--- src/rtl/hall_pkg.sv ---
// Shared definitions for the six-step hall commutator:
// sector codes, FSM states, gate bit indices, commutation tables.
package hall_pkg;

  localparam logic [2:0] SEC_A = 3'd0;
  localparam logic [2:0] SEC_B = 3'd1;
  localparam logic [2:0] SEC_C = 3'd2;
  localparam logic [2:0] SEC_D = 3'd3;
  localparam logic [2:0] SEC_E = 3'd4;
  localparam logic [2:0] SEC_F = 3'd5;
  localparam logic [2:0] SECTOR_INVALID = 3'd7;

  typedef enum logic [1:0] {
    ST_OFF,
    ST_DEADTIME,
    ST_DRIVE
  } state_t;

  localparam int GHA = 5;
  localparam int GLA = 4;
  localparam int GHB = 3;
  localparam int GLB = 2;
  localparam int GHC = 1;
  localparam int GLC = 0;

  function automatic logic [2:0] hall_decode(
    input logic [2:0] code
  );
    logic [2:0] s;
    s = SECTOR_INVALID;
    case (code)
      3'b101:  s = SEC_A;
      3'b100:  s = SEC_B;
      3'b110:  s = SEC_C;
      3'b010:  s = SEC_D;
      3'b011:  s = SEC_E;
      3'b001:  s = SEC_F;
      default: s = SECTOR_INVALID;
    endcase
    return s;
  endfunction

  function automatic logic [5:0] comm_gate(
    input logic [2:0] sec,
    input logic       dir
  );
    logic [5:0] g;
    g = '0;
    case (sec)
      SEC_A: begin
        g[dir ? GHC : GHB] = 1'b1;
        g[dir ? GLB : GLC] = 1'b1;
      end
      SEC_B: begin
        g[dir ? GHA : GHB] = 1'b1;
        g[dir ? GLB : GLA] = 1'b1;
      end
      SEC_C: begin
        g[dir ? GHA : GHC] = 1'b1;
        g[dir ? GLC : GLA] = 1'b1;
      end
      SEC_D: begin
        g[dir ? GHB : GHC] = 1'b1;
        g[dir ? GLC : GLB] = 1'b1;
      end
      SEC_E: begin
        g[dir ? GHB : GHA] = 1'b1;
        g[dir ? GLA : GLB] = 1'b1;
      end
      SEC_F: begin
        g[dir ? GHC : GHA] = 1'b1;
        g[dir ? GLA : GLC] = 1'b1;
      end
      default: g = '0;
    endcase
    return g;
  endfunction

endpackage

--- src/rtl/hall_debounce.sv ---
// Two-flop synchroniser followed by a stability filter:
// a code is accepted after DEBOUNCE_CYCLES identical samples.
module hall_debounce
  import hall_pkg::*;
#(
  parameter int          W               = 3,
  parameter int          DEBOUNCE_CYCLES = 16,
  parameter logic [W-1:0] RST_VAL        = '0
) (
  input  logic         clk,
  input  logic         rst_n,
  input  logic [W-1:0] din,
  output logic [W-1:0] sync,
  output logic [W-1:0] stable
);

  localparam logic [7:0] CNT_MAX = 8'(DEBOUNCE_CYCLES - 1);

  logic [W-1:0] s1_q, s1_d;
  logic [W-1:0] s2_q, s2_d;
  logic [W-1:0] prev_q, prev_d;
  logic [W-1:0] stable_q, stable_d;
  logic [7:0]   cnt_q, cnt_d;
  logic         same;

  // Sample chain, saturating run counter and acceptance.
  always_comb begin
    s1_d     = din;
    s2_d     = s1_q;
    prev_d   = s2_q;
    same     = (s2_q == prev_q);
    cnt_d    = '0;
    stable_d = stable_q;
    if (same) begin
      cnt_d = (cnt_q == CNT_MAX) ? cnt_q : cnt_q + 8'd1;
    end
    if (same && cnt_d == CNT_MAX) begin
      stable_d = s2_q;
    end
  end

  // Filter state registers.
  always_ff @(posedge clk or negedge rst_n) begin
    if (!rst_n) begin
      s1_q     <= RST_VAL;
      s2_q     <= RST_VAL;
      prev_q   <= RST_VAL;
      stable_q <= RST_VAL;
      cnt_q    <= '0;
    end else begin
      s1_q     <= s1_d;
      s2_q     <= s2_d;
      prev_q   <= prev_d;
      stable_q <= stable_d;
      cnt_q    <= cnt_d;
    end
  end

  assign sync   = s2_q;
  assign stable = stable_q;

endmodule

--- src/rtl/hall_commutator.sv ---
// Six-step BLDC commutator with dead-time and fault latch.
// HALL_SPEED_EN adds the hall-period measurement.
module hall_commutator
  import hall_pkg::*;
#(
  parameter int DEBOUNCE_CYCLES = 16,
  parameter int DEADTIME_CYCLES = 64,
  parameter int PERIOD_WIDTH    = 24
) (
  input  logic                    CLK,
  input  logic                    reset_n,
  input  logic [2:0]              hall,
  input  logic                    dir,
  input  logic                    enable,
  input  logic                    fault_n,
  output logic [5:0]              gate,
  output logic [2:0]              sector,
  output logic                    hall_error,
  output logic                    fault_latched,
  output logic                    dti_active,
  output logic [PERIOD_WIDTH-1:0] period,
  output logic                    period_valid
);

  localparam logic [9:0] DT_MAX = 10'(DEADTIME_CYCLES - 1);

  logic [2:0] hall_sync_unused;
  logic [2:0] hall_stable;
  logic       flt_sync;
  logic       flt_stable;
  logic [2:0] sec_cur;
  logic       herr;

  hall_debounce #(
    .W(3),
    .DEBOUNCE_CYCLES(DEBOUNCE_CYCLES)
  ) u_hall_db (
    .clk(CLK),
    .rst_n(reset_n),
    .din(hall),
    .sync(hall_sync_unused),
    .stable(hall_stable)
  );

  // Fault filter resets to "no fault" so reset release cannot latch one.
  hall_debounce #(
    .W(1),
    .DEBOUNCE_CYCLES(DEBOUNCE_CYCLES),
    .RST_VAL(1'b1)
  ) u_flt_db (
    .clk(CLK),
    .rst_n(reset_n),
    .din(fault_n),
    .sync(flt_sync),
    .stable(flt_stable)
  );

  assign sec_cur    = hall_decode(hall_stable);
  assign herr       = (sec_cur == SECTOR_INVALID);
  assign sector     = sec_cur;
  assign hall_error = herr;

  logic       flt_q, flt_d;
  logic       flt_set;
  logic       fault;
  state_t     state_q, state_d;
  logic [9:0] dt_q, dt_d;
  logic [2:0] lsec_q, lsec_d;
  logic       ldir_q, ldir_d;
  logic [5:0] gate_q, gate_d;
  logic       stop;
  logic       chg;

  // Sticky fault; the raw set term also stops drive a cycle early.
  always_comb begin
    flt_set = !flt_sync;
    flt_d   = flt_q;
    if (flt_set) begin
      flt_d = 1'b1;
    end else if (!enable && flt_stable) begin
      flt_d = 1'b0;
    end
    fault = flt_q | flt_set;
  end

  // Commutation FSM next state, dead-time counter and gate pattern.
  always_comb begin
    state_d = state_q;
    dt_d    = dt_q;
    lsec_d  = lsec_q;
    ldir_d  = ldir_q;
    stop    = fault | herr | !enable;
    chg     = (sec_cur != lsec_q) || (dir != ldir_q);
    unique case (state_q)
      ST_OFF: begin
        if (!stop) begin
          state_d = ST_DEADTIME;
          dt_d    = DT_MAX;
          lsec_d  = sec_cur;
          ldir_d  = dir;
        end
      end
      ST_DEADTIME: begin
        if (stop) begin
          state_d = ST_OFF;
        end else if (chg) begin
          dt_d   = DT_MAX;
          lsec_d = sec_cur;
          ldir_d = dir;
        end else if (dt_q == '0) begin
          state_d = ST_DRIVE;
        end else begin
          dt_d = dt_q - 10'd1;
        end
      end
      ST_DRIVE: begin
        if (stop) begin
          state_d = ST_OFF;
        end else if (chg) begin
          state_d = ST_DEADTIME;
          dt_d    = DT_MAX;
          lsec_d  = sec_cur;
          ldir_d  = dir;
        end
      end
      default: state_d = ST_OFF;
    endcase
    gate_d = (state_d == ST_DRIVE) ? comm_gate(lsec_d, ldir_d) : '0;
  end

  // Control registers.
  always_ff @(posedge CLK or negedge reset_n) begin
    if (!reset_n) begin
      flt_q   <= 1'b0;
      state_q <= ST_OFF;
      dt_q    <= '0;
      lsec_q  <= SECTOR_INVALID;
      ldir_q  <= 1'b0;
      gate_q  <= '0;
    end else begin
      flt_q   <= flt_d;
      state_q <= state_d;
      dt_q    <= dt_d;
      lsec_q  <= lsec_d;
      ldir_q  <= ldir_d;
      gate_q  <= gate_d;
    end
  end

  assign gate          = gate_q;
  assign fault_latched = flt_q;
  assign dti_active    = (state_q == ST_DEADTIME);

`ifdef HALL_SPEED_EN
  logic [PERIOD_WIDTH-1:0] pcnt_q, pcnt_d;
  logic [PERIOD_WIDTH-1:0] per_q, per_d;
  logic                    pv_q, pv_d;
  logic [2:0]              psec_q, psec_d;

  // Free-running saturating counter captured on valid sector steps.
  always_comb begin
    psec_d = sec_cur;
    pcnt_d = (pcnt_q == '1) ? pcnt_q : pcnt_q + PERIOD_WIDTH'(1);
    per_d  = per_q;
    pv_d   = 1'b0;
    if (sec_cur != psec_q && !herr && psec_q != SECTOR_INVALID) begin
      per_d  = pcnt_q;
      pcnt_d = PERIOD_WIDTH'(1);
      pv_d   = 1'b1;
    end
  end

  // Period measurement registers.
  always_ff @(posedge CLK or negedge reset_n) begin
    if (!reset_n) begin
      pcnt_q <= '0;
      per_q  <= '1;
      pv_q   <= 1'b0;
      psec_q <= SECTOR_INVALID;
    end else begin
      pcnt_q <= pcnt_d;
      per_q  <= per_d;
      pv_q   <= pv_d;
      psec_q <= psec_d;
    end
  end

  assign period       = per_q;
  assign period_valid = pv_q;
`else
  assign period       = '1;
  assign period_valid = 1'b0;
`endif

endmodule

--- config.mk ---
export PLATFORM = asap7
export DESIGN_NAME = hall_commutator
export DESIGN_NICKNAME = d
export VERILOG_FILES = /design/src/rtl/hall_pkg.sv /design/src/rtl/hall_debounce.sv /design/src/rtl/hall_commutator.sv
export SDC_FILE = /design/constraint.sdc
export NUM_CORES = 1
export LEC_CHECK = 0
export ABC_AREA = 1
export BUFFER_PORTS_ARGS = -buffer_cell BUFx4_ASAP7_75t_R
export CORE_ASPECT_RATIO = 1.4
export CORE_UTILIZATION = 41
export CORNER = TC
export DETAILED_ROUTE_END_ITERATION = 7
export GPL_ROUTABILITY_DRIVEN = 0
export PLACE_DENSITY_LB_ADDON = 0.3
export SETUP_SLACK_MARGIN = 10.0
export SYNTH_ARGS = -nofsm -noshare
export SYNTH_HDL_FRONTEND = slang
export SYNTH_HIERARCHICAL = 1
export SYNTH_MINIMUM_KEEP_SIZE = 0
export SYNTH_SLANG_ARGS = --single-unit
--- constraint.sdc ---
# times in ps, capacitances in fF
create_clock -name CLK -period 330 [get_ports CLK]
set_input_delay 16.5 -clock CLK [delete_from_list [all_inputs] [get_ports CLK]]
set_output_delay 16.5 -clock CLK [all_outputs]
set_load 2 [all_outputs]
==> results of run 1 <==
how the worst min path moves through the flow:
stage             from                          end  slack, ps  depth (start not counted)
2_1_floorplan  reset_n          lsec_q[0]$_DFF_PN1_        -10                          0
3_3_place_gp   fault_n      u_flt_db/s1_q$_DFF_PN1_         29                          1
3_5_place_dp   hall[0]  u_hall_db/s1_q[0]$_DFF_PN0_         29                          1
4_1_cts        fault_n      u_flt_db/s1_q$_DFF_PN1_          6                          4
5_1_grt            dir             ldir_q$_DFF_PN0_          6                          4
6_report           dir             ldir_q$_DFF_PN0_          8                          4
layout make-up:
class	instances	area share [%]
clock buffer	5	0.741
clock inverter	3	0.487
inverter	69	5.06
multi-input combinational	259	45.8
sequential	55	30.3
tap	104	4.40
tie	80	5.08
timing repair buffer	62	8.15
sequential cells by signal, summed over array words and instances, names as in the netlist:
register,cells
u_flt_db/sync,1
dt_q,10
u_flt_db/prev_q,1
u_hall_db/cnt_q,8
state_q,2
ldir_q,1
fault_latched,1
u_hall_db/s1_q,3
u_hall_db/sync,3
u_hall_db/stable,3
gate,6
u_flt_db/s1_q,1
u_hall_db/prev_q,3
u_flt_db/stable,1
lsec_q,3
u_flt_db/cnt_q,8
cell usage after synthesis (all sizes together):
| cell type | n |
|---|---|
| TIEHI | 3 |
| NOR3 | 7 |
| XOR2 | 17 |
| INV | 69 |
| NOR2 | 63 |
| TIELO | 1 |
| NAND3 | 21 |
| AOI211 | 1 |
| NAND2 | 55 |
| OAI21 | 40 |
| DFFASRHQN | 55 |
| XNOR2 | 9 |
| AOI21 | 30 |
| AND3 | 2 |
| OA21 | 4 |
| BUF | 33 |
| AO21 | 2 |
| AND2 | 8 |
placed cells by master, fill, tap and decap left out, types with 4 or more instances in the layout:
cell,n
XNOR2x2,9
AOI21x1,30
INVx2,9
NAND2x1,41
NAND2x2,14
OAI21x1,40
BUFx4,24
DFFASRHQNx1,55
NOR3x1,5
XOR2x2,16
TIEHIx1,79
NOR2x2,24
BUFx3,22
NAND3x1,20
INVx3,6
NOR2x1,39
OA21x2,4
INVx1,51
BUFx2,18
AND2x2,6
metal layers:
layer	GRT usage, %	vias to the layer above	routed length [µm]
M5	1.76	0	29
M4	1.36	33	39
M7	0	-	0
M2	10.8	1881	283
M6	0	0	0
M3	13.8	88	514
M1	-	1401	-
metrics by stage:
step | hold WS, ps | power [µW] | area, µm²
global placement | 29.0 | 178 | 66.0
global route | 5.65 | 294 | 68.8
floorplan | -10.2 | 174 | 62.2
finish | 7.84 | 284 | 68.8
detailed placement | 29.1 | 179 | 66.0
CTS | 5.65 | 286 | 68.7
power groups by stage:
stage          registers (µW)  clock network [µW]  logic, µW
6_report                  132                 106       46.5
5_1_grt                   132                 112       49.3
4_1_cts                   132                 108       46.3
3_5_place_dp              136                   0       42.3
3_3_place_gp              136                   0       42.0
2_1_floorplan             136                   0       38.0
logic make-up after synthesis:
group / Yosys count
AND/OR/NAND/NOR: 156
flip-flops: 55
buffers and inverters: 102
XOR/XNOR: 26
AO/OA/AOI/OAI: 77
other: 4
timing repair:
action	4_1_cts	5_1_grt
endpoints found under the hold margin	53	0
setup buffers	4	1
resized for setup	5	1
endpoints found under the setup margin	17	17
cloned	0	1
hold buffers	18	0
pin swaps	9	7
worst register-to-register path, stage delays in order, from the launching register on:
cell and delay [ps]:
DFFASRHQNx1 69, INVx3 25, NOR2x2 23, NAND2x2 20, NAND2x2 14, NOR2x2 27, BUFx3 25, OAI21x1 14
INVx2 25, AOI21x1 16, NOR2x1 18, NOR2x1 21, NOR2x2 11
==> run metrics, run 1 <==
Hold Crit Class=in -> reg; Post-Syn Area=58.6 µm²; area leader, netlist=DFFASRHQNx1; CP required=374 ps; crit-path most repeated cell=NOR2x2; DP Cell Count=605; cell family with most CP delay=simple AND/OR/NAND/NOR gates; Sequential Area=20.8 µm²; total grt overflow=0; Mean Syn Cell Area=0.140 µm²; Multi-input gate area=31.5 µm²; die area=195 µm²; MaxCap Viol Count=0; core area=141 µm²; HPWL Detailed=682 µm; total negative slack=0 ps; Clock Tree Buf Depth=2; drt drc=0; Worst-path clk slew=32 ps; DP Worst Slack=0.144 ps; GR Util All Layers=5.80%; Pleak=0.0556 µW; part of the power in registers=46.4%; Compound-Gate Fraction of Synth Area=15.2%; final WL=866 µm; crit path time final=326 ps; Die Wd=12.1 µm; unrepaired setup endpoints after global routing=true; # IOs=45; synth unique cells=32; slowest stage delay, CP=69 ps; Yosys warning count=34; Final nets=540; max frequency=3070 MHz; sequential fraction of the synthesis area=35.6%; routed vias/inst=5.34; Yosys top cell area share=35.6%; crit-path max FO=7; combinational share of power=16.4%; Root Buffer=BUFx4; Net Switching=106 µW; XOR/XNOR Fraction of Synth Area=7.14%; htree depth=2; TritonCTS clock tree=built; First-pass DRT Iterations=4; number of global-route vias before repair=3,456; worst setup path end=gate[0]$_DFF_PN0_; period utilization=98.8%; routed length per placed instance=1.36 µm; n_diodes=0; clock latency on the worst-skew pair=62 ps; Util after Layout=48.8%; Internal=178 µW; Cells after Synth=420; Synth Register Bits=55; power per cell area=4130 nW/µm²; status=finished clean; cts bufs inserted=5; cell depth of the worst setup path=12; post-synthesis simple-gate area fraction=31.1%; CP Cell Sequence=INVx3, NOR2x2, NAND2x2, NAND2x2, NOR2x2, BUFx3, OAI21x1, INVx2, AOI21x1, NOR2x1, NOR2x1, NOR2x2; Final Hold Viols=0; worst clock skew=5.61 ps; die height=16.1 µm; # rows=52; TritonCTS Sinks=55; Post-DRT Antenna Nets=0; worst slew pin tran=150 ps; fill cell count=761; worst setup path startpoint=u_hall_db/stable[0]$_DFFE_PN0P_; initial DRC count=65; adder-cell area share of the yosys netlist=0%; largest net degree at the start of global routing=33; dominant cells by area after synthesis=DFFASRHQNx1 (36%), OAI21x1 (8.0%), NAND2x1 (6.3%), NOR2x1 (6.1%), AOI21x1 (6.0%); global-route wire length before repair=1.53 mm; r2r setup slk=4 ps; fin cells=637; Finish-stage setup viols=0; VDD IR max=1.76 mV; Bufs and invs on worst path=3; area growth from synthesis to layout=17.5%; FF-to-FF Start=u_hall_db/stable[0]$_DFFE_PN0P_; slew margin rel.=53.3%; CP max-delay cell=DFFASRHQNx1; fin. max-slew vios=0; share of cells above drive strength 1=31.1%; Clock power frac=37.2%; reg2reg path depth=12; Final WS setup=3.93 ps; CP Launch Type=flop; sw frac=37.3%; critical path type=reg -> reg; Initial Utilization=41.6%; critical path arrival=370 ps; endpoint class of the critical path=flop; IO Port Bufs=19; r2r endpoint=gate[0]$_DFF_PN0_; largest family of logic cells by synthesized area=simple AND/OR/NAND/NOR gates; vias after detailed routing=3,403
Power figures use the tool's default switching activity.
==> run 2, diff against run 1 <==
CAP_MARGIN = 20   (was not set)
clock period = 320 ps   (was 330 ps; I/O delays follow)
==> run 2 against run 1 <==
The run now ends with negative setup slack unresolved. Power up 4.2%. Global-route usage increased by 0.062 points. Maximum frequency down 0.18%. Critical path depth fell by 2.
==> run metrics, run 2 (same netlist as run 1, synthesis figures left out) <==
CP required=364 ps; Pleak=0.0574 µW; drt drc=0; area growth from synthesis to layout=19.3%; CP max-delay cell=DFFASRHQNx1; core area=141 µm²; vias after detailed routing=3,454; # rows=52; Internal=184 µW; IO Port Bufs=19; sw frac=37.7%; GR Util All Layers=5.86%; n_diodes=0; die height=16.1 µm; Bufs and invs on worst path=2; Die Wd=12.1 µm; CP Launch Type=flop; M4 WL=43 µm; fin. max-slew vios=0; total grt overflow=0; Clock Tree Buf Depth=2; die area=195 µm²; biggest regs=dt_q: 10 flops, u_flt_db/cnt_q: 8 flops, u_hall_db/cnt_q: 8 flops; most frequent cells in the layout=TIEHIx1 (79), DFFASRHQNx1 (55), INVx1 (51), NAND2x1 (41), OAI21x1 (40); initial DRC count=57; # IOs=45; HPWL Detailed=685 µm; First-pass DRT Iterations=3; CP Cell Sequence=INVx3, NOR2x2, NAND2x2, NAND3x1, XOR2x2, NOR3x1, AOI21x1, BUFx6f, NAND3x1, NAND2x1; number of global-route vias before repair=3,477; slew margin rel.=30.0%; crit path time final=327 ps; period utilization=102%; routed vias/inst=5.35; fin cells=646; Root Buffer=BUFx4; share of cells above drive strength 1=32.3%; crit-path max FO=8; Hold Crit Class=in -> reg; worst clock skew=5.17 ps; largest net degree at the start of global routing=49; max frequency=3060 MHz; MaxCap Viol Count=0; critical path type=reg -> reg; combinational share of power=16.4%; crit-path most repeated cell=NAND3x1; Clock power frac=37.7%; Final WS setup=-6.68 ps; commonest non-fill, non-tap cell in the layout=TIEHIx1; part of the power in registers=46.0%; status=finished, violations left; Worst-path clk slew=34 ps; Final Hold Viols=0; slowest stage delay, CP=69 ps; Post-DRT Antenna Nets=0; routed length per placed instance=1.39 µm; M3 WL=524 µm; DP Cell Count=609; cts bufs inserted=5; Net Switching=112 µW; TritonCTS clock tree=built; htree depth=2; most flop-heavy register=dt_q; unrepaired setup endpoints after global routing=true; M2 wire length=301 µm; WHS=5.71 ps; Finish-stage setup viols=15; TritonCTS Sinks=55; fill cell count=725; final WL=897 µm; worst slew pin tran=224 ps; critical path arrival=371 ps; VDD IR max=1.76 mV; global-route wire length before repair=1.54 mm; Final nets=549; endpoint class of the critical path=flop; clock latency on the worst-skew pair=62 ps; Initial Utilization=41.6%; power per cell area=4240 nW/µm²; Largest register FFs=10; cell family with most CP delay=simple AND/OR/NAND/NOR gates; failing checks=negative setup slack
## run 2: cell count changes in the layout (fill, tap and decap cells not counted), sizes merged
cell / change
BUF: +9
CKINVDC: +1
INV: -1
## run 2: routing by layer
layer / global-route usage [%] / part of all wire [%]
M2: 11.2 / 34
M3: 13.9 / 58
M4: 1.38 / 4.8
M5: 1.68 / 3.0
M6: 0 / 0
M7: 0 / 0
## run 2: per-stage QoR
stage	setup TNS (ps)	worst slack [ps]	utilization (%)	power, µW	area, µm²
2_1_floorplan	-351	-26.9	-	180	62.2
3_3_place_gp	-27.1	-2.81	47.1	184	66.4
3_5_place_dp	-70.4	-8.02	47.1	184	66.4
4_1_cts	-33.0	-3.50	49.1	298	69.3
5_1_grt	-238	-18.8	49.6	306	69.9
6_report	-58.2	-6.68	49.6	296	69.9
## run 2: power groups by stage
stage / Combinational (µW) / Clock [µW] / Sequential [µW]
detailed placement: 43.6 / 0 / 141
finish: 48.5 / 111 / 136
CTS: 48.3 / 113 / 136
global placement: 43.3 / 0 / 141
floorplan: 39.2 / 0 / 141
global route: 51.4 / 118 / 136
## run 2: layout make-up
| class | instances | area [µm²] | share of cell area (%) |
|---|---|---|---|
| Tap cell | 104 | 3.03 | 4.34 |
| Tie cell | 80 | 3.50 | 5.01 |
| Timing Repair Buffer | 71 | 6.43 | 9.20 |
| Sequential cell | 55 | 20.8 | 29.8 |
| Multi-Input combinational cell | 259 | 31.5 | 45.1 |
| Clock buffer | 5 | 0.510 | 0.730 |
| Inverter | 69 | 3.48 | 4.99 |
| Clock inverter | 3 | 0.554 | 0.793 |
## run 2: path summary, 6_finish.rpt
path,slack [ps],cells after the start,from,to
min reg2reg,43,1,u_hall_db/s1_q[0]$_DFF_PN0_,u_hall_db/sync[0]$_DFF_PN0_
max,-7,10,u_hall_db/stable[1]$_DFFE_PN0P_,dt_q[2]$_DFFE_PN0P_
min in group asynchronous,15,5,reset_n,lsec_q[1]$_DFF_PN1_
max reg2reg,-7,10,u_hall_db/stable[1]$_DFFE_PN0P_,dt_q[2]$_DFFE_PN0P_
max in group asynchronous,179,6,reset_n,state_q[0]$_DFF_PN0_
min,6,4,dir,ldir_q$_DFF_PN0_
## run 2: worst reg2reg max path, stage by stage, from the launching register on
cell,delay [ps]
DFFASRHQNx1,69
INVx3,25
NOR2x2,23
NAND2x2,20
NAND3x1,16
XOR2x2,48
NOR3x1,21
AOI21x1,33
BUFx6f,30
NAND3x1,12
NAND2x1,13
## run 2: repair_timing
item	CTS	global route
gates resized for setup	5	3
pin swaps	12	5
hold buffers	20	0
gates cloned	0	2
endpoints found under the hold margin	55	0
endpoints found under the setup margin	17	17
setup buffers	3	4
